<file path="src/rtl/cache_types_pkg.sv">
// Shared cache geometry constants and address helpers used by the cache
// and its memory-side adaptor.
package cache_types_pkg;

    localparam int DEF_BURST_W  = 64;
    localparam int DEF_BEATS    = 4;
    localparam int DEF_LINE_W   = DEF_BURST_W * DEF_BEATS;
    localparam int CACHE_LINE_W = 256;
    localparam int LINE_OFFS_W  = 5;

    // Strip the byte offset so the address names the whole 32-byte line.
    function automatic logic [31:0] line_align(input logic [31:0] addr);
        return {addr[31:LINE_OFFS_W], {LINE_OFFS_W{1'b0}}};
    endfunction

endpackage

</file>
<file path="src/rtl/cacheline_adaptor_if.sv">
// Bundle of the cache-side (pmem_*) and memory-side (mem_*) buses around the
// line adaptor. slave is the adaptor's view, master is the environment's.
interface cacheline_adaptor_if
    import cache_types_pkg::*;
#(
    parameter int BURST_W = DEF_BURST_W,
    parameter int BEATS   = DEF_BEATS
);
    localparam int LINE_W = BURST_W * BEATS;

    logic [31:0]        pmem_address;
    logic [LINE_W-1:0]  pmem_wdata;
    logic               pmem_read;
    logic               pmem_write;
    logic [LINE_W-1:0]  pmem_rdata;
    logic               pmem_resp;

    logic [31:0]        mem_address;
    logic               mem_read;
    logic               mem_write;
    logic [BURST_W-1:0] mem_wdata;
    logic [BURST_W-1:0] mem_rdata;
    logic               mem_resp;

    modport slave (
        input  pmem_address, pmem_wdata, pmem_read, pmem_write, mem_rdata, mem_resp,
        output pmem_rdata, pmem_resp, mem_address, mem_read, mem_write, mem_wdata
    );

    modport master (
        output pmem_address, pmem_wdata, pmem_read, pmem_write, mem_rdata, mem_resp,
        input  pmem_rdata, pmem_resp, mem_address, mem_read, mem_write, mem_wdata
    );

endinterface

</file>
<file path="src/rtl/cacheline_adaptor.sv">
// Splits a cache line fill / write-back into BEATS memory bursts of BURST_W
// bits and reassembles read beats into a full line.
module cacheline_adaptor
    import cache_types_pkg::*;
#(
    parameter int BURST_W = DEF_BURST_W,
    parameter int BEATS   = DEF_BEATS
)(
    input  logic                clk,
    input  logic                rst,
    cacheline_adaptor_if.slave  bus
);

    localparam int LINE_W = BURST_W * BEATS;
    localparam int CNT_W  = (BEATS > 1) ? $clog2(BEATS) : 1;
    localparam logic [CNT_W-1:0] LAST_BEAT = CNT_W'(BEATS - 1);

    typedef enum logic [1:0] {
        S_IDLE,
        S_READ,
        S_WRITE,
        S_DONE
    } state_e;

    state_e             state_q, state_d;
    logic [CNT_W-1:0]   cnt_q, cnt_d;
    logic [31:0]        addr_q, addr_d;
    logic [LINE_W-1:0]  wline_q, wline_d;
    logic [LINE_W-1:0]  rline_q, rline_d;

    logic               mem_read;
    logic               mem_write;
    logic               pmem_resp;
    logic [BURST_W-1:0] mem_wdata;

    always_ff @(posedge clk or posedge rst) begin
        if (rst) begin
            state_q <= S_IDLE;
            cnt_q   <= '0;
            addr_q  <= '0;
            wline_q <= '0;
            rline_q <= '0;
        end else begin
            state_q <= state_d;
            cnt_q   <= cnt_d;
            addr_q  <= addr_d;
            wline_q <= wline_d;
            rline_q <= rline_d;
        end
    end

    always_comb begin
        state_d   = state_q;
        cnt_d     = cnt_q;
        addr_d    = addr_q;
        wline_d   = wline_q;
        rline_d   = rline_q;
        mem_read  = 1'b0;
        mem_write = 1'b0;
        pmem_resp = 1'b0;

        case (state_q)
            S_IDLE: begin
                // Write-back takes priority so a dirty victim leaves before the fill.
                if (bus.pmem_write || bus.pmem_read) begin
                    state_d = bus.pmem_write ? S_WRITE : S_READ;
                    addr_d  = line_align(bus.pmem_address);
                    wline_d = bus.pmem_wdata;
                    cnt_d   = '0;
                end
            end

            S_READ: begin
                mem_read = 1'b1;
                if (bus.mem_resp) begin
                    for (int b = 0; b < BEATS; b++) begin
                        if (cnt_q == CNT_W'(b)) begin
                            rline_d[b*BURST_W +: BURST_W] = bus.mem_rdata;
                        end
                    end
                    if (cnt_q == LAST_BEAT) state_d = S_DONE;
                    else                    cnt_d   = cnt_q + CNT_W'(1);
                end
            end

            S_WRITE: begin
                mem_write = 1'b1;
                if (bus.mem_resp) begin
                    if (cnt_q == LAST_BEAT) state_d = S_DONE;
                    else                    cnt_d   = cnt_q + CNT_W'(1);
                end
            end

            S_DONE: begin
                // Back to IDLE regardless, so a still-held request is not replayed.
                pmem_resp = 1'b1;
                state_d   = S_IDLE;
            end

            default: state_d = S_IDLE;
        endcase
    end

    always_comb begin
        mem_wdata = '0;
        for (int b = 0; b < BEATS; b++) begin
            if (cnt_q == CNT_W'(b)) begin
                mem_wdata = wline_q[b*BURST_W +: BURST_W];
            end
        end
    end

    assign bus.mem_read    = mem_read;
    assign bus.mem_write   = mem_write;
    assign bus.mem_wdata   = mem_wdata;
    assign bus.mem_address = addr_q;
    assign bus.pmem_resp   = pmem_resp;
    assign bus.pmem_rdata  = rline_q;

endmodule

</file>
<file path="src/flat_wrapper.sv">
// flat-port wrapper written by rule: the top's interface ports become plain ports
module cacheline_adaptor_flat import cache_types_pkg::*;
#(
    parameter int BURST_W = DEF_BURST_W,
    parameter int BEATS   = DEF_BEATS
)
  (clk, rst, bus_pmem_address, bus_pmem_wdata, bus_pmem_read, bus_pmem_write, bus_mem_rdata, bus_mem_resp, bus_pmem_rdata, bus_pmem_resp, bus_mem_address, bus_mem_read, bus_mem_write, bus_mem_wdata);
  cacheline_adaptor_if #(.BURST_W(BURST_W), .BEATS(BEATS)) bus_i ();
  input  logic clk;
  input  logic rst;
  input wire logic [$bits(bus_i.pmem_address)-1:0] bus_pmem_address;
  input wire logic [$bits(bus_i.pmem_wdata)-1:0] bus_pmem_wdata;
  input wire logic [$bits(bus_i.pmem_read)-1:0] bus_pmem_read;
  input wire logic [$bits(bus_i.pmem_write)-1:0] bus_pmem_write;
  input wire logic [$bits(bus_i.mem_rdata)-1:0] bus_mem_rdata;
  input wire logic [$bits(bus_i.mem_resp)-1:0] bus_mem_resp;
  output wire logic [$bits(bus_i.pmem_rdata)-1:0] bus_pmem_rdata;
  output wire logic [$bits(bus_i.pmem_resp)-1:0] bus_pmem_resp;
  output wire logic [$bits(bus_i.mem_address)-1:0] bus_mem_address;
  output wire logic [$bits(bus_i.mem_read)-1:0] bus_mem_read;
  output wire logic [$bits(bus_i.mem_write)-1:0] bus_mem_write;
  output wire logic [$bits(bus_i.mem_wdata)-1:0] bus_mem_wdata;
  assign bus_i.pmem_address = bus_pmem_address;
  assign bus_i.pmem_wdata = bus_pmem_wdata;
  assign bus_i.pmem_read = bus_pmem_read;
  assign bus_i.pmem_write = bus_pmem_write;
  assign bus_i.mem_rdata = bus_mem_rdata;
  assign bus_i.mem_resp = bus_mem_resp;
  assign bus_pmem_rdata = bus_i.pmem_rdata;
  assign bus_pmem_resp = bus_i.pmem_resp;
  assign bus_mem_address = bus_i.mem_address;
  assign bus_mem_read = bus_i.mem_read;
  assign bus_mem_write = bus_i.mem_write;
  assign bus_mem_wdata = bus_i.mem_wdata;
  cacheline_adaptor #(.BURST_W(BURST_W), .BEATS(BEATS)) u_core (.clk(clk), .rst(rst), .bus(bus_i));
endmodule
</file>
<file path="config.mk">
export PLATFORM = ihp-sg13g2
export DESIGN_NAME = cacheline_adaptor_flat
export DESIGN_NICKNAME = d
export VERILOG_FILES = /design/src/rtl/cache_types_pkg.sv /design/src/rtl/cacheline_adaptor_if.sv /design/src/rtl/cacheline_adaptor.sv /design/src/flat_wrapper.sv
export SDC_FILE = /design/constraint.sdc
export NUM_CORES = 1
export LEC_CHECK = 0
export BUFFER_PORTS_ARGS = -buffer_cell sg13g2_buf_2
export CAP_MARGIN = 0
export CORE_MARGIN = 17
export CORE_UTILIZATION = 40
export DETAILED_ROUTE_END_ITERATION = 8
export GPL_TIMING_DRIVEN = 0
export HOLD_SLACK_MARGIN = 0.15
export MAX_ROUTING_LAYER = Metal4
export PLACE_DENSITY = 0.72
export SYNTH_ARGS = -nofsm -noshare
export SYNTH_HDL_FRONTEND = slang
export SYNTH_SLANG_ARGS = --single-unit
</file>
<file path="constraint.sdc">
create_clock -name clk -period 21.8 [get_ports clk]
set_input_delay 4.36 -clock clk [delete_from_list [all_inputs] [get_ports clk]]
set_output_delay 4.36 -clock clk [all_outputs]
set_load 0.01 [all_outputs]
</file>
# Word level (Yosys, flattened, before mapping)
# Index checks and enable logic that the tools add are counted.
# W data, S select, Z words.
[op_classes]
n_eq_ne = 10
n_reduce_logical = 12
add_sub_neg = 1
n_mux = 16
[ops]
columns = ["operator", "n"]
rows = [
  ["$mux W64", 4],
  ["$reduce_and A3 Y1", 5],
  ["$mux W2", 7],
  ["$eq A2 B2 Y1 const B", 4],
  ["$ne A2 B1 Y1 const B", 3],
  ["$pmux W2 S3", 1],
  ["$eq A2 B1 Y1 const B", 2],
  ["$logic_not A2 Y1", 2],
  ["$pmux W2 S2", 1],
  ["$reduce_and A4 Y1", 1],
  ["$mux W1", 3],
  ["$add A2 B1 Y2 const B", 1],
  ["$ne A2 B2 Y1 const B", 1],
  ["$reduce_and A2 Y1", 1],
  ["$reduce_bool A2 Y1", 1],
  ["$reduce_or A2 Y1", 1],
  ["$logic_or A1 B1 Y1", 1],
]
[totals]
register_bits = 543
input_bits = 357
output_inout_bits = 355

# Depth between registers and ports, before layout
# Gate-level depths: netlist of run 1.
[depth]
word_depth = 5
ltp_mapped = 7
ltp_nobuf = 3

# Worst setup path before layout of run 1
# OpenSTA, ideal clock, no wires.
[synth_timing]
path_kind = "flip-flop to output port"
startpoint = "register u_core.cnt_q[0]"
endpoint = "output bus_mem_wdata[45]"
t_arrival_ps = 824
path_buffers = 3
path_slack_ps = 16616
stages_incl_launch_ff = 5
cell_sequence = "dfrbpq_1 -> buf_2 -> buf_4 -> buf_4 -> mux4_1"
[synth_via]
elab_chain_len = 5
word_cells_on_any_way = 8
cone_classes = "3 x eq/ne; 4 x mux; 1 x reduce/logical"
[synth_lines]
columns = ["item", "line", "rtl"]
rows = [
  ["from (decl)", "cacheline_adaptor.sv:26", "logic [CNT_W-1:0] cnt_q, cnt_d;"],
  ["from (signal assigned)", "cacheline_adaptor.sv:45", "cnt_q <= cnt_d;"],
  ["$logic_not A2 Y1", "cacheline_adaptor.sv:107", "if (cnt_q == CNT_W'(b)) begin"],
  ["$mux W64 (3 in a row)", "cacheline_adaptor.sv:107", ""],
  ["$mux W64 *", "cacheline_adaptor.sv:107", ""],
  ["to (decl)", "flat_wrapper.sv:22", "output wire logic [$bits(bus_i.mem_wdata)-1:0] bus_mem_wdata;"],
]
# Mark *: on every way between the ends. The rest lies on a longest branch, timed or not.

# Worst setup path after layout of run 1
[layout_timing]
startpoint = "register u_core.cnt_q[0]"
endpoint = "output bus_mem_wdata[50]"
# The elaborated chain is that of the path after synthesis.

==> flow_summary_export.csv, run 1 <==
group,metric,value,unit
clocking,post_cts_resized,0,
synth,synthMuxAreaShare,0.296,
timing,fin_setup_tns,0,ns
timing,setup_viol,0,
global_route,grt.total_usage,0.163,
layout,fillers,5066,
floorplan,row_count,84,
layout,finalInstanceArea,0.0533,mm2
timing,relSlewSlack,0.656,
clocking,cts_tree,"built",
clocking,post-cts-setup-buffer-count,0,
floorplan,die_h,355,um
synth,yosys.area.top_type,"dfrbpq_1",
synth,synth-compound-area-share,0.00110,
drt,postRouteAntennaNets,0,
min_path,holdCritPathClass,"reg -> reg",
synth,synth_area,0.0412,mm2
clocking,cts_root_buf,"buf_16",
floorplan,core_area,0.102,mm2
global_route,grt_first_pass_wirelength,160000,um
synth,ys.flop_type,"dfrbpq_1",
layout,multi_input_area,0.0125,mm2
min_path,hold_path_depth,1,
synth,ys_seq_area_frac,0.645,
timing,min_period,6.50,ns
synth,synth_top_cell_area_share,0.645,
timing,maxSlewViolCount,0,
synth,avgSynthCellArea,32.7,um2
timing,fin_crit_sh,0.298,
synth,yosysUniqueCellTypes,25,
placed_design,port_buffers,700,
timing,tightest_slew,0.863,ns
floorplan,initial_core_util,0.405,
drt,drc_errors,0,
timing,drv_fanout,1,
synth,ys_seq_elements,543,
run,max_cap_viol_count,0,
pwr,cellPowerDensity,85.3,mW/mm2
clocking,clk_pin_slew,0.02,ns
drt,drt_iter0_drc,639,
timing,rsz0062_at_grt,"no",
global_route,antenna_found_initial,1,
synth,synth.area.top_cells,"dfrbpq_1, mux2_1, mux4_1",
synth,synth_xor_area_frac,0.000352,
layout,drive_gt1_frac,0.394,
global_route,grt-ovfl-total,0,
layout,final_util,0.523,
clocking,numCtsBuffers,85,
floorplan,die_x,355,um
critical_path,crit_type,"reg -> out",
drt,wl_per_cell,52.3,um
layout,final_net_count,2579,
synth,syn_inst,1261,
drt,vias,14500,
synth,synth_comb_area_leader,"multiplexers",
synth,yosysMostFrequentCell,"dfrbpq_1",
drt,viasPerCell,6.48,
pwr,finalPower,4540,uW
status,violations,"fanout limit",
clocking,clkSinkCount,543,
drt,drt_wl_total,117000,um
floorplan,ioPinCount,712,
placed_design,place_area,0.0489,mm2
critical_path,end_kind,"output port",
critical_path,cp.required,17.44,ns
layout,regArea,0.0266,mm2
placed_design,place_congestion,0.859,
status,status,"complete, but fails checks",
timing,fmax,0.154,GHz
clocking,postCtsHoldBufs,0,
timing,fin_skew,0.0104,ns
synth,synthTopCellsByCount,"dfrbpq_1, mux2_1, mux4_1, buf_8, buf_16",
placed_design,dp_hpwl,96500,um
clocking,clockBufferDepth,3,
drt,dr.pass1.iters,4,
timing,finalHoldViolCount,0,
pwr,ir_worst_vdd,0.00145,V
pwr,power_leakage,3.56,uW
floorplan,die_area,0.126,mm2
timing,hold_ws,0.312,ns
synth,yosysWarnings,1,
synth,synth-simple-area-share,0.00519,
critical_path,rr_worst_depth,10,
global_route,grt_pass1_vias,16500,
floorplan,tap-cell-count,0,
clocking,insertion_delay,0.34,ns
clocking,h-tree-depth,4,
global_route,grt_max_degree,17,
critical_path,crit_path_max_fanout,8,
layout,syn2layout_area_growth,29.2,%
critical_path,cp.arrival,2.14,ns
critical_path,crit_path_start_kind,"flop",
-- placed cells by master, fill, tap and decap left out, drive strengths merged --
master     synthesis  layout
antennanp          0       1
mux2             539     539
nand3b             2       2
nand2              3       3
nand4              1       1
nor3               2       2
tielo              1       5
o21ai              1       1
a22oi              2       2
and2               1       1
a221oi             1       1
xor2               1       1
nor2               5       5
nand2b             4       4
buf               84    1051
inv                4       5
mux4              64      64
dfrbpq           543     543
nor2b              2       2
and3               1       1
-- path summary, 6_finish.rpt --
check	startpoint	slack, ns	end
min	u_core.bus.pmem_rdata[195]	0.31	u_core.bus.pmem_rdata[195]
max in group asynchronous	rst	16.22	u_core.wline_q[251]
max reg2reg	u_core.state_q[1]	19.44	u_core.wline_q[59]
max	u_core.cnt_q[0]	15.30	bus_mem_wdata[50]
min in group asynchronous	rst	4.66	u_core.wline_q[41]
min reg2reg	u_core.bus.pmem_rdata[195]	0.31	u_core.bus.pmem_rdata[195]
-- critical path, stage by stage, from the launching register on --
cell and delay (ns):
dfrbpq_1 0.17, buf_2 0.16, buf_4 0.15, buf_1 0.36, buf_4 0.25, buf_1 0.29, mux4_1 0.31, buf_2 0.13
-- per-stage QoR --
stage	cells	setup WS [ns]
after floorplan	1265	8.12
after global placement	1965	4.80
after detailed placement	2135	15.53
after CTS	2233	15.19
after global routing	2234	15.10
final	2234	15.30
-- kinds of logic after synthesis --
kind of cell / after synthesis
mux: 603
flops: 543
buf+inv: 88
simple gates: 21
compound gates: 4
xor+xnor: 1
other cells: 1
-- flip-flops by register name, summed over array words and instances, names as in the netlist --
register	cells
u_core.bus.pmem_rdata	256
u_core.state_q	2
u_core.bus.mem_address	27
u_core.wline_q	256
u_core.cnt_q	2
-- power breakdown --
| group | switching [uW] | internal (uW) |
|---|---|---|
| clock | 313 | 645 |
| sequential | 193 | 2030 |
| combinational | 569 | 786 |
| total | 1080 | 3470 |
-- layer usage --
metal | share of wire | routed length (um) | global-route usage | vias up
Metal2 | 0.42 | 48800 | 0.228 | 7248
Metal4 | 0.0094 | 1100 | 0.000569 | 0
Metal5 | 0 | 0 | - | -
Metal1 | - | - | - | 7093
Metal3 | 0.57 | 67000 | 0.240 | 143
-- area by class of cell --
cell class	instances	share of cell area
Clock buffer	97	0.0826
Multi-Input combinational cell	629	0.235
Inverter	4	0.000409
Tie cell	5	0.000681
Antenna cell	1	0.000102
Buffer	84	0.0399
Sequential cell	543	0.499
Clock inverter	1	0.000102
Timing Repair Buffer	870	0.142
Power figures use the tool's default switching activity.
==> run 2, diff against run 1 <==
--- a/config.mk
+++ b/config.mk
@@ -5,6 +5,7 @@
 export SDC_FILE = /design/constraint.sdc
 export NUM_CORES = 1
 export LEC_CHECK = 0
+export ABC_AREA = 1
 export BUFFER_PORTS_ARGS = -buffer_cell sg13g2_buf_2
 export CAP_MARGIN = 0
 export CORE_MARGIN = 17
@@ -13,7 +14,7 @@
 export GPL_TIMING_DRIVEN = 0
 export HOLD_SLACK_MARGIN = 0.15
 export MAX_ROUTING_LAYER = Metal4
-export PLACE_DENSITY = 0.72
+export PLACE_DENSITY = 0.74
 export SYNTH_ARGS = -nofsm -noshare
 export SYNTH_HDL_FRONTEND = slang
 export SYNTH_SLANG_ARGS = --single-unit
==> constraint.sdc (replaced) <==
create_clock -name clk -period 5.8 [get_ports clk]
set_input_delay 1.16 -clock clk [delete_from_list [all_inputs] [get_ports clk]]
set_output_delay 1.16 -clock clk [all_outputs]
set_load 0.01 [all_outputs]
==> run 2 against run 1 <==
  * The flow still finishes with violations (fanout limit)
  * Core utilization decreased by 0.49 points
  * Sequential power increased to 3.8 times the previous value
  * Critical path depth increased by 2
  * Via count increased by 24%
  * Critical endpoint is now bus_mem_wdata[53]
==> flow_summary_export.csv, run 2 <==
group,metric,value,unit
synth,ys.flop_type,"dfrbpq_1",
synth,avgSynthCellArea,25.1,um2
floorplan,die_h,367,um
floorplan,ioPinCount,712,
drt,viasPerCell,6.44,
timing,finalHoldViolCount,0,
critical_path,critPathTopFamily,"buffers and inverters",
synth,yosysUniqueCellTypes,24,
global_route,grt-ovfl-total,0,
clocking,postCtsHoldBufs,0,
clocking,post-cts-setup-buffer-count,0,
critical_path,critical_path.cell_chain,"buf_2 -> nor2b_2 -> buf_2 -> buf_1 -> buf_2 -> buf_1 -> a22oi_1 -> nand2_1 -> buf_2",
drt,dr.pass1.iters,5,
timing,relSlewSlack,0.679,
synth,syn_inst,1767,
clocking,h-tree-depth,4,
clocking,cts_tree,"built",
synth,synth_area,0.0443,mm2
critical_path,crit_path_max_fanout,8,
clocking,post_cts_resized,0,
layout,final_net_count,3130,
placed_design,port_buffers,701,
timing,drv_fanout,1,
floorplan,tap-cell-count,0,
clocking,clkSinkCount,543,
layout,final_common_cell,"buf_2",
global_route,grt_first_pass_wirelength,175000,um
timing,fmax,0.323,GHz
layout,layoutNonFillerInstCount,2785,
layout,finalInstanceArea,0.0567,mm2
synth,synthTopCellsByCount,"dfrbpq_1, mux2_1, nor2_2, a21oi_2, a22oi_1",
synth,synth_top_cell_area_share,0.600,
critical_path,slowest_stage,"buf_1",
drt,drt_iter0_drc,1050,
placed_design,dp.cells,2685,
critical_path,crit_top_cell,"buf_2",
drt,wl_metal4,2700,um
floorplan,initial_core_util,0.405,
floorplan,die_x,367,um
drt,vias,17900,
critical_path,end_kind,"output port",
placed_design,place_congestion,0.818,
layout,final_util,0.518,
drt,wl_per_cell,45.2,um
layout,most-common-layout-cells,"buf_2, dfrbpq_1, mux2_1, nor2_2, a21oi_2",
global_route,grt.total_usage,0.162,
timing,fin_skew,0.0189,ns
global_route,grt_pass1_vias,19400,
global_route,antenna_found_initial,1,
drt,postRouteAntennaNets,0,
clocking,clockBufferDepth,3,
placed_design,place_area,0.0523,mm2
timing,rsz0062_at_grt,"no",
clocking,clk_pin_slew,0.03,ns
timing,tightest_slew,0.806,ns
global_route,grt_max_degree,17,
drt,metal3_wirelength,60600,um
drt,metal2Wirelength,62800,um
clocking,cts_root_buf,"buf_16",
timing,min_period,3.10,ns
min_path,holdCritPathClass,"reg -> reg",
synth,ys_seq_elements,543,
timing,fin_crit_sh,0.534,
critical_path,crit_type,"reg -> out",
critical_path,cp.arrival,1.94,ns
floorplan,core_area,0.109,mm2
status,violations,"fanout limit",
pwr,power_leakage,3.86,uW
clocking,numCtsBuffers,85,
layout,syn2layout_area_growth,27.9,%
drt,drc_errors,0,
pwr,cellPowerDensity,309,mW/mm2
floorplan,die_area,0.135,mm2
timing,setup_viol,0,
critical_path,critPathMaxStageDelay,0.29,ns
drt,drt_wl_total,126000,um
critical_path,path_buf_inv,6,
pwr,ir_worst_vdd,0.00594,V
timing,fin_setup_tns,0,ns
critical_path,crit_path_start_kind,"flop",
run,max_cap_viol_count,0,
synth,ys_seq_area_frac,0.600,
synth,yosysMostFrequentCell,"dfrbpq_1",
clocking,insertion_delay,0.34,ns
critical_path,cp.required,4.64,ns
status,status,"complete, but fails checks",
synth,synth.area.top_cells,"dfrbpq_1, mux2_1, a21oi_2",
floorplan,row_count,87,
synth,yosysWarnings,1,
synth,yosys.area.top_type,"dfrbpq_1",
timing,hold_ws,0.301,ns
placed_design,dp_hpwl,104000,um
layout,drive_gt1_frac,0.495,
timing,maxSlewViolCount,0,
run 2: worst reg2reg max path, stage delays in order, from the launching register on:
cell      delay, ns
dfrbpq_1       0.21
buf_16         0.09
nor2_2         0.05
o21ai_1        0.05
buf_4          0.16
buf_16         0.10
buf_1          0.61
buf_16         0.23
buf_1          0.30
mux2_1         0.24
run 2: kinds of logic after synthesis:
| group | count (synthesis) | synth area share |
|---|---|---|
| muxes | 283 | 0.116 |
| and+or+nand+nor | 356 | 0.0780 |
| buffers and inverters | 197 | 0.0943 |
| AOI/OAI and AO/OA | 387 | 0.112 |
| other | 1 | 0.000164 |
| DFF | 543 | 0.600 |
run 2: where the power goes:
group	switching [uW]	total, uW	internal (uW)
registers	812	8470	7660
logic	2610	5440	2840
clock network	1190	3620	2430
run 2: per-stage QoR:
stage                     setup slack (ns)  total power [uW]
after floorplan                       2.11             11500
after global placement               0.901             13600
after detailed placement              2.73             13900
after CTS                             2.60             17500
after global routing                  2.51             18100
final                                 2.70             17500
run 2: per-layer routing:
layer,track usage,share of wire
Metal4,0.000250,0.021
Metal3,0.202,0.48
Metal5,-,0
Metal2,0.275,0.50
run 2: final cells by class:
type,instances,area (um2)
multi-input cells,1026,13600
flip-flops and latches,543,26600
inverters,72,415
tie cells,5,36.3
fillers,5644,52700
clock inverters,1,5.44
plain buffers,125,3770
diodes,1,5.44
repair buffers,915,7910
clock buffers,97,4400
run 2: worst paths after layout:
path	from	endpoint	slack (ns)	cells after the start
min	u_core.bus.pmem_rdata[117]	u_core.bus.pmem_rdata[117]	0.30	2
max	u_core.cnt_q[0]	bus_mem_wdata[53]	2.70	9
max reg2reg	u_core.state_q[1]	u_core.wline_q[144]	3.66	9
min reg2reg	u_core.bus.pmem_rdata[117]	u_core.bus.pmem_rdata[117]	0.30	2
min in group asynchronous	rst	u_core.bus.pmem_rdata[254]	1.42	4
max in group asynchronous	rst	u_core.bus.mem_address[17]	3.49	7
==> run 3, diff against run 2 <==
--- a/config.mk
+++ b/config.mk
@@ -5,7 +5,7 @@
 export SDC_FILE = /design/constraint.sdc
 export NUM_CORES = 1
 export LEC_CHECK = 0
-export ABC_AREA = 1
+export ABC_AREA = 0
 export BUFFER_PORTS_ARGS = -buffer_cell sg13g2_buf_2
 export CAP_MARGIN = 0
 export CORE_MARGIN = 17
@@ -14,7 +14,7 @@
 export GPL_TIMING_DRIVEN = 0
 export HOLD_SLACK_MARGIN = 0.15
 export MAX_ROUTING_LAYER = Metal4
-export PLACE_DENSITY = 0.74
+export PLACE_DENSITY = 0.72
 export SYNTH_ARGS = -nofsm -noshare
 export SYNTH_HDL_FRONTEND = slang
 export SYNTH_SLANG_ARGS = --single-unit
==> constraint.sdc (replaced) <==
create_clock -name clk -period 2.91 [get_ports clk]
set_input_delay 0.582 -clock clk [delete_from_list [all_inputs] [get_ports clk]]
set_output_delay 0.582 -clock clk [all_outputs]
set_load 0.01 [all_outputs]
==> run 3 against run 2 <==
  * The run still ends with fanout limit unresolved
  * Sequential share of layout area rose by 3.0 points
  * Clock-buffer cell count unchanged
  * Via count down 20%
  * Clock power is 98% higher
  * Sequential cell count did not move
  * Critical path type unchanged
  * Critical endpoint is now bus_mem_wdata[48]
  * Largest power group unchanged
==> flow_summary_export.csv, run 3 (synthesized netlist as in run 1, its figures left out) <==
group,metric,value,unit
timing,finalHoldViolCount,0,
layout,final_common_cell,"buf_2",
drt,viasPerCell,6.40,
global_route,grt.total_usage,0.161,
global_route,grt_max_degree,17,
drt,dr.pass1.iters,5,
drt,wl_per_cell,52.0,um
critical_path,crit_type,"reg -> out",
critical_path,critPathTopFamily,"buffers and inverters",
global_route,grt_first_pass_wirelength,159000,um
layout,regArea,0.0266,mm2
global_route,use_metal2,0.225,
global_route,grt.busiest_layer,"Metal3",
global_route,antenna_found_initial,0,
placed_design,port_buffers,700,
global_route,grt_pass1_vias,16600,
global_route,grt-ovfl-total,0,
layout,drive_gt1_frac,0.395,
placed_design,dp.cells,2136,
timing,min_period,2.69,ns
timing,tightest_slew,0.791,ns
clocking,clk_pin_slew,0.02,ns
clocking,numCtsBuffers,85,
critical_path,crit_path_max_fanout,8,
layout,syn2layout_area_growth,29.2,%
clocking,clockBufferDepth,3,
timing,fmax,0.372,GHz
layout,antennaDiodeCount,0,
clocking,insertion_delay,0.33,ns
floorplan,die_h,355,um
drt,drt_iter0_drc,684,
critical_path,cp.arrival,2.11,ns
run,max_cap_viol_count,0,
critical_path,end_kind,"output port",
pwr,cellPowerDensity,639,mW/mm2
clocking,clkSinkCount,543,
timing,maxSlewViolCount,0,
floorplan,die_area,0.126,mm2
pwr,ir_worst_vdd,0.00576,V
layout,fillers,5106,
critical_path,critPathMaxStageDelay,0.36,ns
placed_design,place_congestion,0.841,
layout,layoutNonFillerInstCount,2235,
pwr,power_leakage,3.55,uW
floorplan,initial_core_util,0.405,
status,violations,"fanout limit",
timing,fin_skew,0.00999,ns
drt,drt_wl_total,116000,um
critical_path,crit_top_cell,"buf_2",
global_route,metal4_usage,0.000937,
clocking,h-tree-depth,4,
status,status,"complete, but fails checks",
layout,most-common-layout-cells,"buf_2, dfrbpq_1, mux2_1, buf_1, buf_16",
timing,drv_fanout,1,
layout,multi_input_area,0.0125,mm2
timing,fin_setup_tns,0,ns
critical_path,slowest_stage,"mux4_1",
floorplan,core_area,0.102,mm2
timing,fin_crit_sh,0.924,
clocking,post-cts-setup-buffer-count,0,
critical_path,cp.required,2.33,ns
timing,relSlewSlack,0.685,
critical_path,path_buf_inv,6,
min_path,holdCritPathClass,"reg -> reg",
layout,final_net_count,2581,
clocking,cts_root_buf,"buf_16",
clocking,cts_tree,"built",
drt,vias,14300,
timing,rsz0062_at_grt,"no",
layout,final_util,0.523,
placed_design,dp_hpwl,96300,um
layout,finalInstanceArea,0.0533,mm2
critical_path,crit_path_start_kind,"flop",
clocking,postCtsHoldBufs,0,
floorplan,tap-cell-count,0,
floorplan,row_count,84,
timing,setup_viol,0,
global_route,use_metal3,0.238,
floorplan,ioPinCount,712,
drt,drc_errors,0,
placed_design,place_area,0.0489,mm2
critical_path,critical_path.cell_chain,"buf_2 -> buf_4 -> buf_2 -> buf_4 -> buf_1 -> mux4_1 -> buf_2",
drt,postRouteAntennaNets,0,
floorplan,die_x,355,um
## run 3: cell types whose count changed in the layout (fill, tap and decap cells not counted), sizes merged, moves of 68 or more
cell / before / now
nand2: 82 / 3
nor2: 262 / 5
buf: 1137 / 1053
a21oi: 257 / 0
mux2: 283 / 539
a22oi: 128 / 2
inv: 73 / 5
## run 3: path summary, 6_finish.rpt
path | startpoint | to | slack, ns | cells past startpoint
worst max-delay path | u_core.cnt_q[0] | bus_mem_wdata[48] | 0.22 | 7
worst min-delay path | u_core.bus.pmem_rdata[224] | u_core.bus.pmem_rdata[224] | 0.31 | 1
worst max register to register | u_core.state_q[1] | u_core.wline_q[55] | 0.63 | 10
worst min register to register | u_core.bus.pmem_rdata[224] | u_core.bus.pmem_rdata[224] | 0.31 | 1
max in group asynchronous | rst | u_core.wline_q[97] | 1.04 | 8
min in group asynchronous | rst | u_core.wline_q[54] | 0.94 | 4
## run 3: timing repair
action | CTS | global route
resized for setup | 1 | 0
setup endpoints to repair | 1 | 0
hold endpoints to repair | 0 | 0
## run 3: final cells by class
class	count	share of cell area
Clock inverter	1	0.000102
Tie cell	5	0.000681
Multi-Input combinational cell	629	0.234
Sequential cell	543	0.499
Clock buffer	97	0.0826
Buffer	84	0.0398
Inverter	4	0.000647
Timing Repair Buffer	872	0.143
## run 3: per-stage QoR
| stage | worst slack (ns) | hold WS (ns) | power, uW |
|---|---|---|---|
| CTS | 0.142 | 0.316 | 34000 |
| global route | 0.0700 | 0.321 | 35100 |
| global placement | 0.0316 | 0.307 | 26300 |
| detailed placement | 0.322 | 0.308 | 26800 |
| finish | 0.222 | 0.314 | 34000 |
| floorplan | 0.930 | 0.298 | 22200 |
## run 3: power by group
group / switching [uW] / total [uW] / internal, uW
clock network: 2330 / 7170 / 4840
logic: 4310 / 10200 / 5890
registers: 1430 / 16700 / 15200
## run 3: worst register-to-register path: stages (launching register included)
cell	delay, ns
dfrbpq_1	0.17
buf_4	0.07
buf_1	0.14
nor2_2	0.10
nor2b_2	0.13
buf_8	0.10
buf_16	0.08
buf_1	0.59
buf_16	0.23
buf_1	0.29
mux2_1	0.24
## run 3: per-layer routing
metal,wire length (um),vias up
Metal1,-,7063
Metal2,48800,7094
Metal3,66600,150
Metal4,984,0
Metal5,0,-
